[src/rtl/approx_mul_pkg.sv]
// Shared types and helpers for the iterative truncated shift-add multiplier.
package approx_mul_pkg;

  typedef enum logic [1:0] {
    IDLE = 2'd0,
    BUSY = 2'd1,
    DONE = 2'd2
  } state_t;

  // Widest operand the mask helper supports; results are cast down by callers.
  localparam int MAX_W = 64;

  function automatic int tw_of(input int w);
    return $clog2(2 * w + 1);
  endfunction

  // Column c survives when it lies inside the 2*w-bit product and c >= t.
  // A t beyond 2*w naturally yields an all-zero mask.
  function automatic logic [2*MAX_W-1:0] col_mask(input int w, input int t);
    logic [2*MAX_W-1:0] m;
    m = '0;
    for (int c = 0; c < 2 * MAX_W; c++) begin
      if (c < 2 * w && c >= t) m[c] = 1'b1;
    end
    return m;
  endfunction

endpackage

[src/rtl/approx_mul_row.sv]
// One partial-product row: (a & {WIDTH{bk}}) << k, restricted to the kept columns.
module approx_mul_row #(
  parameter int WIDTH = 6,
  parameter int CW    = $clog2(WIDTH)
) (
  input  logic [WIDTH-1:0]   a,
  input  logic               bk,
  input  logic [CW-1:0]      k,
  input  logic [2*WIDTH-1:0] mask,
  output logic [2*WIDTH-1:0] row
);

  logic [2*WIDTH-1:0] pp;

  assign pp  = {{WIDTH{1'b0}}, (a & {WIDTH{bk}})};
  assign row = (pp << k) & mask;

endmodule

[src/rtl/approx_mul_seq.sv]
// Iterative approximate multiplier: one masked partial-product row per cycle,
// valid/ready on both sides. Define APPROX_MUL_ERR_EN to build the exact shadow
// accumulator and drive err_o; otherwise err_o is tied to zero.
module approx_mul_seq
  import approx_mul_pkg::*;
#(
  parameter int WIDTH = 6,
  parameter int TW    = tw_of(WIDTH)
) (
  input  logic               clk,
  input  logic               rst_n,
  input  logic               in_valid,
  output logic               in_ready,
  input  logic [WIDTH-1:0]   a_i,
  input  logic [WIDTH-1:0]   b_i,
  input  logic [TW-1:0]      trunc_i,
  output logic               out_valid,
  input  logic               out_ready,
  output logic [2*WIDTH-1:0] p_o,
  output logic [2*WIDTH-1:0] err_o
);

  localparam int CW = $clog2(WIDTH);

  state_t             state_q, state_d;
  logic [WIDTH-1:0]   a_q, b_q;
  logic [2*WIDTH-1:0] mask_q, mask_d;
  logic [CW-1:0]      cnt_q;
  logic [2*WIDTH-1:0] acc_q, acc_nxt, row_apx;
  logic               last;
  logic               accept;

  assign mask_d  = (2*WIDTH)'(col_mask(WIDTH, int'(trunc_i)));
  assign last    = (cnt_q == CW'(WIDTH - 1));
  assign accept  = (state_q == IDLE) && in_valid;
  assign acc_nxt = acc_q + row_apx;
  assign p_o     = acc_q;

  approx_mul_row #(.WIDTH(WIDTH), .CW(CW)) u_row_apx (
    .a    (a_q),
    .bk   (b_q[cnt_q]),
    .k    (cnt_q),
    .mask (mask_q),
    .row  (row_apx)
  );

  always_ff @(posedge clk or negedge rst_n) begin
    if (!rst_n) state_q <= IDLE;
    else        state_q <= state_d;
  end

  always_comb begin
    state_d = state_q;
    case (state_q)
      IDLE:    if (in_valid)  state_d = BUSY;
      BUSY:    if (last)      state_d = DONE;
      DONE:    if (out_ready) state_d = IDLE;
      default: state_d = IDLE;
    endcase
  end

  always_comb begin
    in_ready  = 1'b0;
    out_valid = 1'b0;
    case (state_q)
      IDLE:    in_ready  = 1'b1;
      DONE:    out_valid = 1'b1;
      default: ;
    endcase
  end

  // Capture on accept, accumulate one row per BUSY cycle, hold through DONE.
  always_ff @(posedge clk or negedge rst_n) begin
    if (!rst_n) begin
      a_q    <= '0;
      b_q    <= '0;
      mask_q <= '0;
      cnt_q  <= '0;
      acc_q  <= '0;
    end else if (accept) begin
      a_q    <= a_i;
      b_q    <= b_i;
      mask_q <= mask_d;
      cnt_q  <= '0;
      acc_q  <= '0;
    end else if (state_q == BUSY) begin
      acc_q <= acc_nxt;
      cnt_q <= cnt_q + 1'b1;
    end
  end

`ifdef APPROX_MUL_ERR_EN
  logic [2*WIDTH-1:0] ex_q, ex_nxt, row_ex, err_q;

  assign ex_nxt = ex_q + row_ex;
  assign err_o  = err_q;

  approx_mul_row #(.WIDTH(WIDTH), .CW(CW)) u_row_ex (
    .a    (a_q),
    .bk   (b_q[cnt_q]),
    .k    (cnt_q),
    .mask ({(2*WIDTH){1'b1}}),
    .row  (row_ex)
  );

  // Error is latched on the same edge that lands the final approximate sum.
  always_ff @(posedge clk or negedge rst_n) begin
    if (!rst_n) begin
      ex_q  <= '0;
      err_q <= '0;
    end else if (accept) begin
      ex_q  <= '0;
      err_q <= '0;
    end else if (state_q == BUSY) begin
      ex_q <= ex_nxt;
      if (last) err_q <= ex_nxt - acc_nxt;
    end
  end
`else
  assign err_o = '0;
`endif

endmodule

[config.mk]
export PLATFORM = ihp-sg13g2
export DESIGN_NAME = approx_mul_seq
export DESIGN_NICKNAME = d
export VERILOG_FILES = /design/src/rtl/approx_mul_pkg.sv /design/src/rtl/approx_mul_row.sv /design/src/rtl/approx_mul_seq.sv
export SDC_FILE = /design/constraint.sdc
export NUM_CORES = 1
export LEC_CHECK = 0
export ABC_AREA = 1
export BUFFER_PORTS_ARGS = -buffer_cell sg13g2_buf_2
export CAP_MARGIN = 5
export CELL_PAD_IN_SITES_DETAIL_PLACEMENT = 1
export CELL_PAD_IN_SITES_GLOBAL_PLACEMENT = 1
export CORE_MARGIN = 20
export CORE_UTILIZATION = 39
export CTS_CLUSTER_SIZE = 6
export DETAILED_ROUTE_END_ITERATION = 6
export PLACE_DENSITY = 0.79
export SLEW_MARGIN = 5
export SYNTH_ARGS = -nofsm -noshare
export SYNTH_HDL_FRONTEND = slang
export SYNTH_SLANG_ARGS = --single-unit
[constraint.sdc]
create_clock -name clk -period 2.05 [get_ports clk]
set_clock_uncertainty 0.15 [all_clocks]
set_input_delay 0.205 -clock clk [delete_from_list [all_inputs] [get_ports clk]]
set_output_delay 0.205 -clock clk [all_outputs]
set_load 0.02 [all_outputs]
Word level (Yosys, flattened, before mapping)
Cells that the tools add are included.

word-level totals
  bits in registers = 41
  bits of input ports = 20
  output and inout port bits = 26
  word-level logic and storage cells = 58

cells by class
  $add $sub $neg = 2
  magnitude comparators = 13
  eq/ne operators = 6
  shifts and indexed selects = 1
  multiplexer cells = 24
  bitwise gates (word level) = 2
  reduce and logical (&&, ||, !) cells = 4

operator list
  operator                                                           count
  2-to-1 mux 12 bit                                                  2
  greater-or-equal comparator 3 x 4 -> 1 bit (first input constant)  4
  greater-or-equal comparator 4 bit (first input constant)           4
  2-to-1 mux 1 bit                                                   15
  adder 12 bit                                                       1
  bitwise AND 12 bit                                                 1
  left shift 6 x 3 -> 12 bit                                         1
  greater-or-equal comparator 1 x 4 -> 1 bit (first input constant)  2
  greater-or-equal comparator 2 x 4 -> 1 bit (first input constant)  2
  bitwise AND 6 bit                                                  1
  2-to-1 mux 2 bit                                                   3
  2-to-1 mux 3 bit                                                   2
  != test 2 bit (second input constant)                              3
  one-hot mux 2 bit (3 select lines)                                 1
  < comparator 3 x 4 -> 1 bit (second input constant)                1
  adder 3 x 1 -> 3 bit (second input constant)                       1
  binary-select mux 1 bit (select 3 bit)                             1
  equality test 3 bit (second input constant)                        1
  AND reduction 3 bit                                                1
  equality test 2 x 1 -> 1 bit (second input constant)               1
  equality test 2 bit (second input constant)                        1
  logical NOT 2 bit                                                  1
  nonzero test 2 bit                                                 1
  logical AND 1 bit                                                  1

Logic depth before layout (Yosys ltp)
Gate-level depths: netlist (run 1).

  depth in word-level cells = 8
  depth in mapped cells = 26
  gate-level depth less buffers = 25

Cells and area by module
From an unflattened synthesis (run 1), not the netlist that was laid out.

unflattened totals
  cells, all modules = 329
  area, all modules = 4,555.9 um^2

by module, submodules not included
  module          instances  cells an instance  area an instance (um^2)  sequential area each (um^2)
  approx_mul_seq  1          256                3,895.4                  2,008.5
  approx_mul_row  1          73                 660.4                    0.0

Worst setup path before layout (run 1)
Ideal clock, no wire load.

  kind = flip-flop to flip-flop
  from = reg cnt_q[2]
  to = reg acc_q[11] (netlist: p_o[11])
  library setup time = 0.127 ns
  arrival time = 1.765 ns
  data required time = 1.773 ns
  path slack = 0.008 ns
  cell stages (with the launch flop) = 26
  buffers on the path = 0
  clock period less this slack = 2.042 ns
  cells stage by stage = dfrbpq_1 -> inv_4 -> nor2b_1 -> nand2_1 -> nand2_1 -> nand2_1 -> nand2_2 -> nand2_2 -> nor2_2 -> nand2_2 -> nor3_2 -> a21oi_2 -> o21ai_1 -> nand2_2 -> nand2_2 -> nand2_2 -> nand3_1 -> nand3_1 -> nand2_1 -> nand2_1 -> nand2_2 -> nand2_2 -> nand2_2 -> nand2_1 -> nor2b_1 -> nor3_1

on the way
  word-level cells in the longest chain between the ends = 8

ends and longest elaborated chain
  item                                    line                  RTL
  start: declaration                      approx_mul_seq.sv:28  logic [CW-1:0] cnt_q;
  start signal: assignment                approx_mul_seq.sv:88  cnt_q <= cnt_q + 1'b1;
  binary-select mux 1 bit (select 3 bit)  approx_mul_seq.sv:41  .bk (b_q[cnt_q]),
  2-to-1 mux 1 bit (implied by the code)  approx_mul_seq.sv:41
  bitwise AND 6 bit                       approx_mul_row.sv:15  assign pp = {{WIDTH{1'b0}}, (a & {WIDTH{bk}})};
  left shift 6 x 3 -> 12 bit (*)          approx_mul_row.sv:16  assign row = (pp << k) & mask;
  bitwise AND 12 bit (*)                  approx_mul_row.sv:16
  adder 12 bit (*)                        approx_mul_seq.sv:36  assign acc_nxt = acc_q + row_apx;
  2-to-1 mux 12 bit (*)                   approx_mul_seq.sv:86  end else if (state_q == BUSY) begin
  2-to-1 mux 12 bit (*)                   approx_mul_seq.sv:80  end else if (accept) begin
  end signal: assignment                  approx_mul_seq.sv:87  acc_q <= acc_nxt;
  end: declaration                        approx_mul_seq.sv:29  logic [2*WIDTH-1:0] acc_q, acc_nxt, row_apx;

Every way passes the cells marked *; elsewhere a longest branch is shown, timed or not. The select of a mux whose other input is x is not followed.
A chain may end at the register's enable or synchronous reset.

Final worst setup path (run 1)
  from = reg cnt_q[0]
  to = reg acc_q[10] (netlist: p_o[10])

The elaborated chain is that of the path after synthesis.

==> results.ini, run 1 <==
[cells_and_area]
multi_input_area_sq_mm=0.00210
syn_to_final_growth_pct=33.9
nNetsFinal=486
regArea_sq_mm=0.00196
num-fill-cells=799
final_layout_size_suffix_gt1_share_pct=20.9
postLayoutCoreUtil_pct=54.0
diodes=0

[floorplan]
ios=46
taps=0
dieArea_sq_mm=0.0211
coreArea_sq_mm=0.0107
die_w_um=145
die_h_um=145
initial_core_util_pct=40.3
core.rowCount=27

[power_and_ir_drop]
p_clk_share_pct=8.7
power.share.switching_pct=35.8
ir_drop_uv=6290
pwr-share-seq_pct=42.4
p_sw_w=0.00142
intPower_w=0.00255
power_leakage_nw=288
p_per_area_mw_per_mm2=685
finalPower_w=0.00397
comb_power_share_pct=48.9

[worst_setup_path]
startpoint_type=flip-flop
reg2reg_slack_ns=-0.52
endpoint_kind=flip-flop
required_ns=2.01
cp.arrival_ns=2.54
crit_type=reg -> reg
crit_fanout=7

[global_route]
grt_overflow=0
antenna_found_initial=0
grt_pass1_vias=2714
grt_start_max_net_pins=9
grt_pass1_wl_mm=18.0
grtUsageTotal_pct=7.58

[yosys]
ys_seq_area_share_pct=45.3
synth_warnings=1
ys_ff_latch=40
syn_area_per_cell_sq_um=13.8
synthFlopType=dfrbpq_1
synthDistinctLibCells=28
syn_area_sq_mm=0.00433
syn-instance-count=313

[cts]
h-tree-depth=3
clk_latency_ns=0.23
cts_max_path_buffers=2
clkSinkCount=40
cts_inserted_buffers=9
tritoncts=done
cts_root_buf=buf_4
clk_pin_slew_worst_paths_ns=0.05

[routing]
antenna_left=0
drc=0
wl_metal2_mm=6.71
wl_metal4_um=256
vias_per_cell=5.51
via_count=2557
wirelength_mm=11.5
wl_per_cell_um=24.8
drtIter0Drc=181
drt-pass1-iter-count=4
wl_metal3_mm=4.55

[sta]
period_share_pct=126
drv_fanout=0
setup_viol=9
tightest_slew_ns=0.378
timing.fmax_ghz=0.388
final.setup.worst_slack_ns=-0.525
rsz0062_at_grt=yes
hold_violations=0
slew_violations=0
setup_tns_ns=-3.43
slew_headroom_pct=84.9
layout_min_cycle_time_ns=2.57

[placed_design]
gp_congestion=0.516
dpl.hpwl_mm=7.60
io_buffers=33

[outcome]
status=complete, but fails checks
violations=setup timing

[min_path]
hp-class=in -> reg

[run]
drv_cap=0

==> synthesized netlist by cell type (2+ instances only) <==
cell type | n | share of area [%]
mux2_1 | 10 | 4.2
o21ai_1 | 32 | 6.7
inv_4 | 2 | 0.50
nor2b_1 | 8 | 1.7
a21o_1 | 4 | 1.2
nand3b_1 | 2 | 0.59
nand2_2 | 10 | 2.5
nand2b_1 | 8 | 1.7
nor2_1 | 30 | 5.0
nand2_1 | 59 | 9.9
a21oi_1 | 17 | 3.6
nor3_1 | 2 | 0.42
xnor2_1 | 4 | 1.3
nand3_1 | 25 | 5.2
inv_1 | 31 | 3.9
dfrbpq_1 | 40 | 45
buf_1 | 18 | 3.0
==> power groups by stage <==
stage	clock (W)	combinational, W	sequential [W]
floorplan	0	0.000927	0.00168
global placement	0	0.00144	0.00167
detailed placement	0	0.00149	0.00169
CTS	0.000350	0.00167	0.00168
global route	0.000378	0.00212	0.00171
finish	0.000345	0.00194	0.00168
==> flip-flops by register name, summed over array words and instances (netlist names) <==
signal and count:
cnt_q 3, mask_q 11, b_q 6, p_o 12, a_q 6, state_q 2
==> repair_timing <==
item,CTS,global route
hold buffers,5,4
resized for setup,6,35
setup buffers,55,11
hold endpoints to repair,5,4
setup endpoints to repair,6,10
pin swaps,4,15
==> critical path, cell delays in order, from the launching register on <==
cell,delay (ns)
dfrbpq_2,0.24
buf_2,0.10
nor2_2,0.04
nor2b_1,0.09
nand2_1,0.09
nand2_2,0.04
nand2_2,0.05
nand2_2,0.07
nand3_1,0.15
nand2_2,0.06
nand3_1,0.15
nor2_2,0.12
a21oi_2,0.05
o21ai_1,0.15
nand2_2,0.10
nand2_2,0.05
nand2_2,0.07
nand3_1,0.07
nand3_1,0.10
buf_1,0.10
nand3_1,0.06
nand3_1,0.09
nand2_1,0.07
nand2_1,0.05
nand2_1,0.04
nand3_1,0.07
nand2_1,0.04
==> stage by stage <==
stage	worst slack [ns]	cell area, sq um	hold WS, ns	instances
final	-0.525	5800	0.0153	464
after global routing	-0.697	5800	0.00236	464
after CTS	-0.198	5650	0.00127	471
after detailed placement	-0.255	5030	0.135	403
after global placement	-0.155	5030	0.135	403
after floorplan	0.00789	4410	0.116	324
==> cell usage in the layout, fill, tap and decap left out <==
master         count
nand3b_1           2
nor2_2             4
a21oi_1           12
nand2b_1           8
buf_4              9
and2_2             1
nor3_1             1
buf_8              4
xor2_1             1
inv_4              2
a21oi_2            6
dfrbpq_1          38
nor2b_2            1
o21ai_1           32
a22oi_1            1
inv_1             31
nor2b_1            7
nand2_1           47
nor3_2             2
inv_2              1
nor2_1            27
xnor2_1            4
and3_1             1
buf_1             94
a221oi_1           1
a21o_1             4
dlygate4sd3_1      9
nand2_2           22
mux2_1            10
nand3_1           25
buf_2             43
dfrbpq_2           2
tielo             12
==> logic make-up after synthesis <==
logic type,count (synthesis),share of synthesized area [%]
simple gates,148,28.2
compound gates,56,12.4
buf+inv,53,8.13
other cells,1,0.168
xor+xnor,5,1.68
flops,40,45.3
mux,10,4.19
==> per-layer routing <==
metal	vias up	part of all wire [%]	global-route usage [%]
Metal1	1324	-	-
Metal2	1184	58	20.9
Metal3	47	39	10.6
Metal4	2	2.2	0.174
Metal5	-	0.026	0
==> final timing paths <==
path,startpoint,to,cells past startpoint
worst max-delay path,cnt_q[0],p_o[10],26
worst min-delay path,b_i[3],b_q[3],3
worst max register to register,cnt_q[0],p_o[10],26
worst min register to register,mask_q[1],mask_q[1],2
max in group asynchronous,rst_n,p_o[9],3
min in group asynchronous,rst_n,cnt_q[0],1
==> layout make-up <==
class | instances | area share, %
timing repair buffer | 150 | 22.7
tie | 12 | 1.50
inverter | 34 | 3.41
multi-input combinational | 219 | 36.3
clock buffer | 9 | 2.25
sequential | 40 | 33.9
(Power assumes the default switching activity.)
==> run 2, diff against run 1 <==
--- a/config.mk
+++ b/config.mk
@@ -5,16 +5,16 @@
 export SDC_FILE = /design/constraint.sdc
 export NUM_CORES = 1
 export LEC_CHECK = 0
-export ABC_AREA = 1
 export BUFFER_PORTS_ARGS = -buffer_cell sg13g2_buf_2
 export CAP_MARGIN = 5
 export CELL_PAD_IN_SITES_DETAIL_PLACEMENT = 1
 export CELL_PAD_IN_SITES_GLOBAL_PLACEMENT = 1
 export CORE_MARGIN = 20
-export CORE_UTILIZATION = 39
+export CORE_UTILIZATION = 41
+export CTS_CLUSTER_DIAMETER = 80
 export CTS_CLUSTER_SIZE = 6
 export DETAILED_ROUTE_END_ITERATION = 6
-export PLACE_DENSITY = 0.79
+export PLACE_DENSITY = 0.8
 export SLEW_MARGIN = 5
 export SYNTH_ARGS = -nofsm -noshare
 export SYNTH_HDL_FRONTEND = slang
==> run 2 against run 1 <==
  * The run still ends with setup timing unresolved
  * Maximum frequency rose by 12%
  * Clock power rose by 11%
  * Die area grew 1.6%
  * Register-to-register slack better by 0.27 ns
  * Critical endpoint unchanged
  * Sequential share of layout area shrank 0.92 points
  * Design area rose by 2.8%
  * Sequential power hardly changed
  * Count of clock-buffer cells in the layout up 6
  * Routed wire length fell by 2.6%
  * Critical path depth is 11 lower
  * Worst setup slack improved by 0.27 ns
==> results.ini, run 2 <==
[outcome]
status=complete, but fails checks
violations=setup timing

[min_path]
hold_depth=2
hp-class=in -> reg
hp-start=a_i[5]

[cts]
clk_pin_slew_worst_paths_ns=0.05
cts_max_path_buffers=2
cts_root_buf=buf_4
cts_inserted_buffers=9
h-tree-depth=3
clkSinkCount=40
clk_latency_ns=0.23
tritoncts=done

[routing]
drt-pass1-iter-count=4
via_count=2605
wl_per_cell_um=25.5
drtIter0Drc=149
antenna_left=0
vias_per_cell=5.92
wirelength_mm=11.2
drc=0

[cells_and_area]
syn_to_final_growth_pct=28.2
nNetsFinal=456
final_cell_mix=buf_1, buf_2, dfrbpq_1, nand2_1, o21ai_1
layout_commonest_cell=buf_1
diodes=0
largest_register_ffs=12
instances_no_fill=440
postLayoutCoreUtil_pct=55.0
num-fill-cells=790
final_layout_size_suffix_gt1_share_pct=18.0

[power_and_ir_drop]
power_leakage_nw=283
ir_drop_uv=7540
p_per_area_mw_per_mm2=619
finalPower_w=0.00369

[yosys]
yosysMostFrequentCell=dfrbpq_1
syn_area_per_cell_sq_um=15.6
netlist_top_cells_area=dfrbpq_1, mux2_1, o21ai_1
synth_area_leader_cell=dfrbpq_1
synthDistinctLibCells=34
ys_ff_latch=40
synthFlopType=dfrbpq_1
syn_area_sq_mm=0.00465
ys_seq_area_share_pct=42.2
syn-instance-count=297
netlist.area_leader.share_pct=42.2
synth_warnings=1
netlist_top_cells_count=dfrbpq_1, nand2_1, o21ai_1, mux2_1, a21oi_1

[global_route]
grt_pass1_vias=2698
grt_overflow=0
grt_pass1_wl_mm=17.4
grtUsageTotal_pct=7.10
antenna_found_initial=0
grt_start_max_net_pins=9

[placed_design]
io_buffers=33
gp_congestion=0.490
placedCellCount=398
dpl.hpwl_mm=8.51

[sta]
period_share_pct=113
setup_viol=6
slew_headroom_pct=89.7
timing.fmax_ghz=0.433
layout_min_cycle_time_ns=2.31
hold_violations=0
setup_tns_ns=-1.30
slew_violations=0
rsz0062_at_grt=yes
drv_fanout=0
final.setup.worst_slack_ns=-0.258
tightest_slew_ns=0.258

[worst_setup_path]
endpoint_kind=flip-flop
required_ns=2.02
crit_path_start=cnt_q[0]
rr_worst_depth=15
r2r_start=cnt_q[0]
crit_type=reg -> reg
startpoint_type=flip-flop
crit_fanout=6
cp.arrival_ns=2.28

[run]
drv_cap=0

[floorplan]
die_w_um=146
die_h_um=146
taps=0
coreArea_sq_mm=0.0108
core.rowCount=27
dieArea_sq_mm=0.0215
initial_core_util_pct=42.9
ios=46

[run 2: cell count changes in the layout (fill, tap and decap cells not counted), sizes merged, moves of 4 or more]
| cell | delta |
|---|---|
| or2 | +4 |
| xnor2 | +5 |
| a21o | +10 |
| nand3 | -10 |
| inv | -23 |
| nand2 | -35 |
| nand2b | -4 |
| and2 | +7 |
| buf | -5 |
| mux2 | +17 |
| nor2 | -14 |
| a221oi | +5 |
| nand4 | +4 |
[run 2: per-layer routing]
metal	up-vias	wire length (um)	track usage, %
Metal1	1341	-	-
Metal2	1193	6220	18.5
Metal3	71	4540	10.6
Metal5	-	0	0
Metal4	0	447	0.345
[run 2: cells by family (layout without fill, tap and decap cells)]
family / count (synthesis) / after routing / synth area share, %
DFF: 40 / 40 / 42.2
AOI/OAI and AO/OA: 71 / 71 / 15.9
xor gates and xnor gates: 10 / 10 / 3.12
muxes: 28 / 28 / 11.4
and+or+nand+nor: 114 / 114 / 21.6
other: 1 / 12 / 0.156
buffers and inverters: 33 / 165 / 5.62
[run 2: area by class of cell]
type                       count  area (sq um)  area share, %
timing repair buffer         139          1180           19.8
inverter                      11          59.9           1.01
multi-input combinational    223          2490           41.9
sequential                    40          1960           33.0
clock buffer                  15           174           2.92
tie                           12          87.1           1.46
[run 2: path summary, 6_finish.rpt]
path	slack [ns]	to
setup / recovery	-0.26	p_o[10]
hold / removal	0.01	a_q[5]
setup reg to reg	-0.26	p_o[10]
hold reg to reg	0.15	mask_q[7]
max in group asynchronous	1.24	p_o[4]
min in group asynchronous	0.03	b_q[5]
[run 2: where the power goes]
part,switching [W],internal (W)
logic,0.000857,0.000751
registers,0.000191,0.00150
clock network,0.000190,0.000194
[run 2: per-stage QoR]
step	hold slack, ns	setup WS [ns]	cell area (sq um)
2_1_floorplan	0.113	-0.0880	4740
3_3_place_gp	0.131	-0.157	5410
3_5_place_dp	0.139	-0.240	5410
4_1_cts	0.000617	-0.168	5740
5_1_grt	-0.000138	-0.411	5960
6_report	0.0129	-0.258	5960
[run 2: critical path: stages, from the launching register on]
cell and delay [ns]:
dfrbpq_2 0.22, buf_4 0.14, mux2_1 0.14, nand2_1 0.08, a221oi_1 0.22, buf_1 0.13, a21o_1 0.07, a21o_1 0.09
nand4_1 0.14, buf_2 0.12, a21oi_2 0.09, nor4_2 0.05, or4_1 0.20, xor2_1 0.12, o21ai_1 0.11, mux2_1 0.12
[run 2: what timing repair did]
action	in CTS	in global routing
endpoints found under the hold margin	1	8
pin swaps	15	18
setup endpoints to repair	6	8
gates resized for setup	11	12
cloned	0	0
hold buffers	1	8
setup buffers	12	7
==> run 3, diff against run 2 <==
==> constraint.sdc (replaced) <==
create_clock -name clk -period 2.05 [get_ports clk]
set_clock_uncertainty 0.15 [all_clocks]
set_input_delay 0.41 -clock clk [delete_from_list [all_inputs] [get_ports clk]]
set_output_delay 0.41 -clock clk [all_outputs]
set_load 0.02 [all_outputs]
==> run 3 against run 2 <==
  * The run still ends with setup timing unresolved
  * Final cell count decreased by 1.4%
  * Routed wire length grew 0.48%
  * Clock power rose by 3%
  * Worst setup slack gained 0.0099 ns
  * Design area decreased by 2.3%
  * Largest cell class unchanged
  * Largest power group unchanged
  * Highest routed layer is now Metal5
==> results.ini, run 3 (synthesis results as in run 2) <==
[power_and_ir_drop]
power_leakage_nw=300
pwr-share-seq_pct=46.3
ir_drop_uv=6070
p_sw_w=0.00123
comb_power_share_pct=42.9
intPower_w=0.00243
p_per_area_mw_per_mm2=630
finalPower_w=0.00367
p_clk_share_pct=10.8
power.share.switching_pct=33.6

[floorplan]
die_w_um=146
initial_core_util_pct=42.9
ios=46
coreArea_sq_mm=0.0108
core.rowCount=27
dieArea_sq_mm=0.0215
die_h_um=146
taps=0

[global_route]
grt_start_max_net_pins=9
antenna_found_initial=0
grtUsageTotal_pct=7.25
grt_overflow=0
grt_pass1_wl_mm=17.6
grt_pass1_vias=2696

[cts]
cts_inserted_buffers=9
h-tree-depth=3
clk_pin_slew_worst_paths_ns=0.05
tritoncts=done
ctsHoldBuffers=0
clkSinkCount=40
cts_max_path_buffers=2
cts_root_buf=buf_4
clk_latency_ns=0.23

[placed_design]
placed_area_sq_mm=0.00545
gp_congestion=0.491
io_buffers=33
dpl.hpwl_mm=8.71

[min_path]
hp-class=reg -> reg
min_to=mask_q[3]
hp-start=mask_q[3]
hold_depth=2

[sta]
drv_fanout=0
hold_violations=0
period_share_pct=112
final.setup.worst_slack_ns=-0.248
slew_headroom_pct=89.6
tightest_slew_ns=0.262
setup_viol=6
timing.fmax_ghz=0.435
slew_violations=0
rsz0062_at_grt=yes
layout_min_cycle_time_ns=2.30

[cells_and_area]
nNetsFinal=450
largest_register_ffs=12
final_area_sq_mm=0.00582
postLayoutCoreUtil_pct=53.8
layout_commonest_cell=buf_1
syn_to_final_growth_pct=25.3
diodes=0
num-fill-cells=766
final_layout_size_suffix_gt1_share_pct=18.0
final_cell_mix=buf_1, buf_2, dfrbpq_1, nand2_1, o21ai_1

[routing]
wl_metal4_um=460
drc=0
wl_metal3_mm=4.53
drt-pass1-iter-count=5
drtIter0Drc=202
via_count=2596
wl_metal2_mm=6.25
wl_per_cell_um=26.0
antenna_left=0
vias_per_cell=5.98
wirelength_mm=11.3

[worst_setup_path]
crit_type=reg -> reg
reg2reg_to=p_o[10]
reg2reg_slack_ns=-0.25
r2r_start=cnt_q[2]
required_ns=2.02
rr_worst_depth=14
endpoint_kind=flip-flop
cp.arrival_ns=2.27
startpoint_type=flip-flop
crit_fanout=5

[outcome]
violations=setup timing
status=complete, but fails checks

[run]
drv_cap=0

## run 3: cell count changes in the layout (fill, tap and decap cells not counted), sizes merged
cell / previous run / this run
buf: 145 / 148
dlygate4sd3: 9 / 0
## run 3: final cells by class
class                      instances  area [sq um]  share of cell area (%)
clock buffer                      15           174                    2.99
inverter                          11          59.9                    1.03
multi-input combinational        223          2480                    42.6
sequential                        40          1970                    33.8
tie                               12          87.1                    1.50
timing repair buffer             133          1060                    18.1
## run 3: through the flow
stage | setup WS, ns | TNS [ns] | hold WS [ns] | instances
after global routing | -0.383 | -2.07 | 0.169 | 434
after global placement | -0.139 | -0.577 | 0.128 | 403
after CTS | -0.156 | -0.771 | 0.161 | 429
after floorplan | -0.0880 | -0.139 | 0.113 | 308
after detailed placement | -0.215 | -1.04 | 0.146 | 403
final | -0.248 | -1.26 | 0.158 | 434
## run 3: worst max-delay path by stage
| stage | from | end | cells past startpoint |
|---|---|---|---|
| 6_report | cnt_q[2] | p_o[10] | 14 |
| 5_1_grt | cnt_q[2] | p_o[10] | 14 |
| 4_1_cts | cnt_q[2] | p_o[10] | 14 |
| 3_5_place_dp | cnt_q[1] | p_o[10] | 15 |
| 3_3_place_gp | cnt_q[1] | p_o[10] | 15 |
| 2_1_floorplan | cnt_q[0] | p_o[10] | 13 |
## run 3: repair_timing
action                                  in CTS  in global routing
setup buffers                               11                  9
hold endpoints to repair                     0                  0
resized for setup                           13                  8
endpoints found under the setup margin       6                  8
pin swaps                                   14                 18
## run 3: power groups by stage
stage          combinational (W)  sequential [W]  clock, W
2_1_floorplan           0.000938         0.00168         0
3_3_place_gp             0.00141         0.00169         0
3_5_place_dp             0.00148         0.00170         0
4_1_cts                  0.00155         0.00170  0.000409
5_1_grt                  0.00174         0.00173  0.000438
6_report                 0.00157         0.00170  0.000396
## run 3: metal layers
| layer | vias to the layer above | part of all wire, % | GRT usage (%) |
|---|---|---|---|
| Metal5 | - | 0.21 | 0 |
| Metal4 | 3 | 4.1 | 0.129 |
| Metal3 | 80 | 40 | 10.4 |
| Metal2 | 1187 | 55 | 19.6 |
| Metal1 | 1326 | - | - |
## run 3: worst max-delay path: stages (launching register included)
cell,delay [ns]
dfrbpq_2,0.22
buf_1,0.11
nor2b_2,0.08
and4_1,0.20
a21oi_2,0.05
a221oi_1,0.23
a21o_1,0.19
nand4_1,0.18
buf_1,0.12
a21oi_2,0.08
nor4_2,0.04
or4_1,0.20
xor2_1,0.12
o21ai_1,0.10
mux2_1,0.11
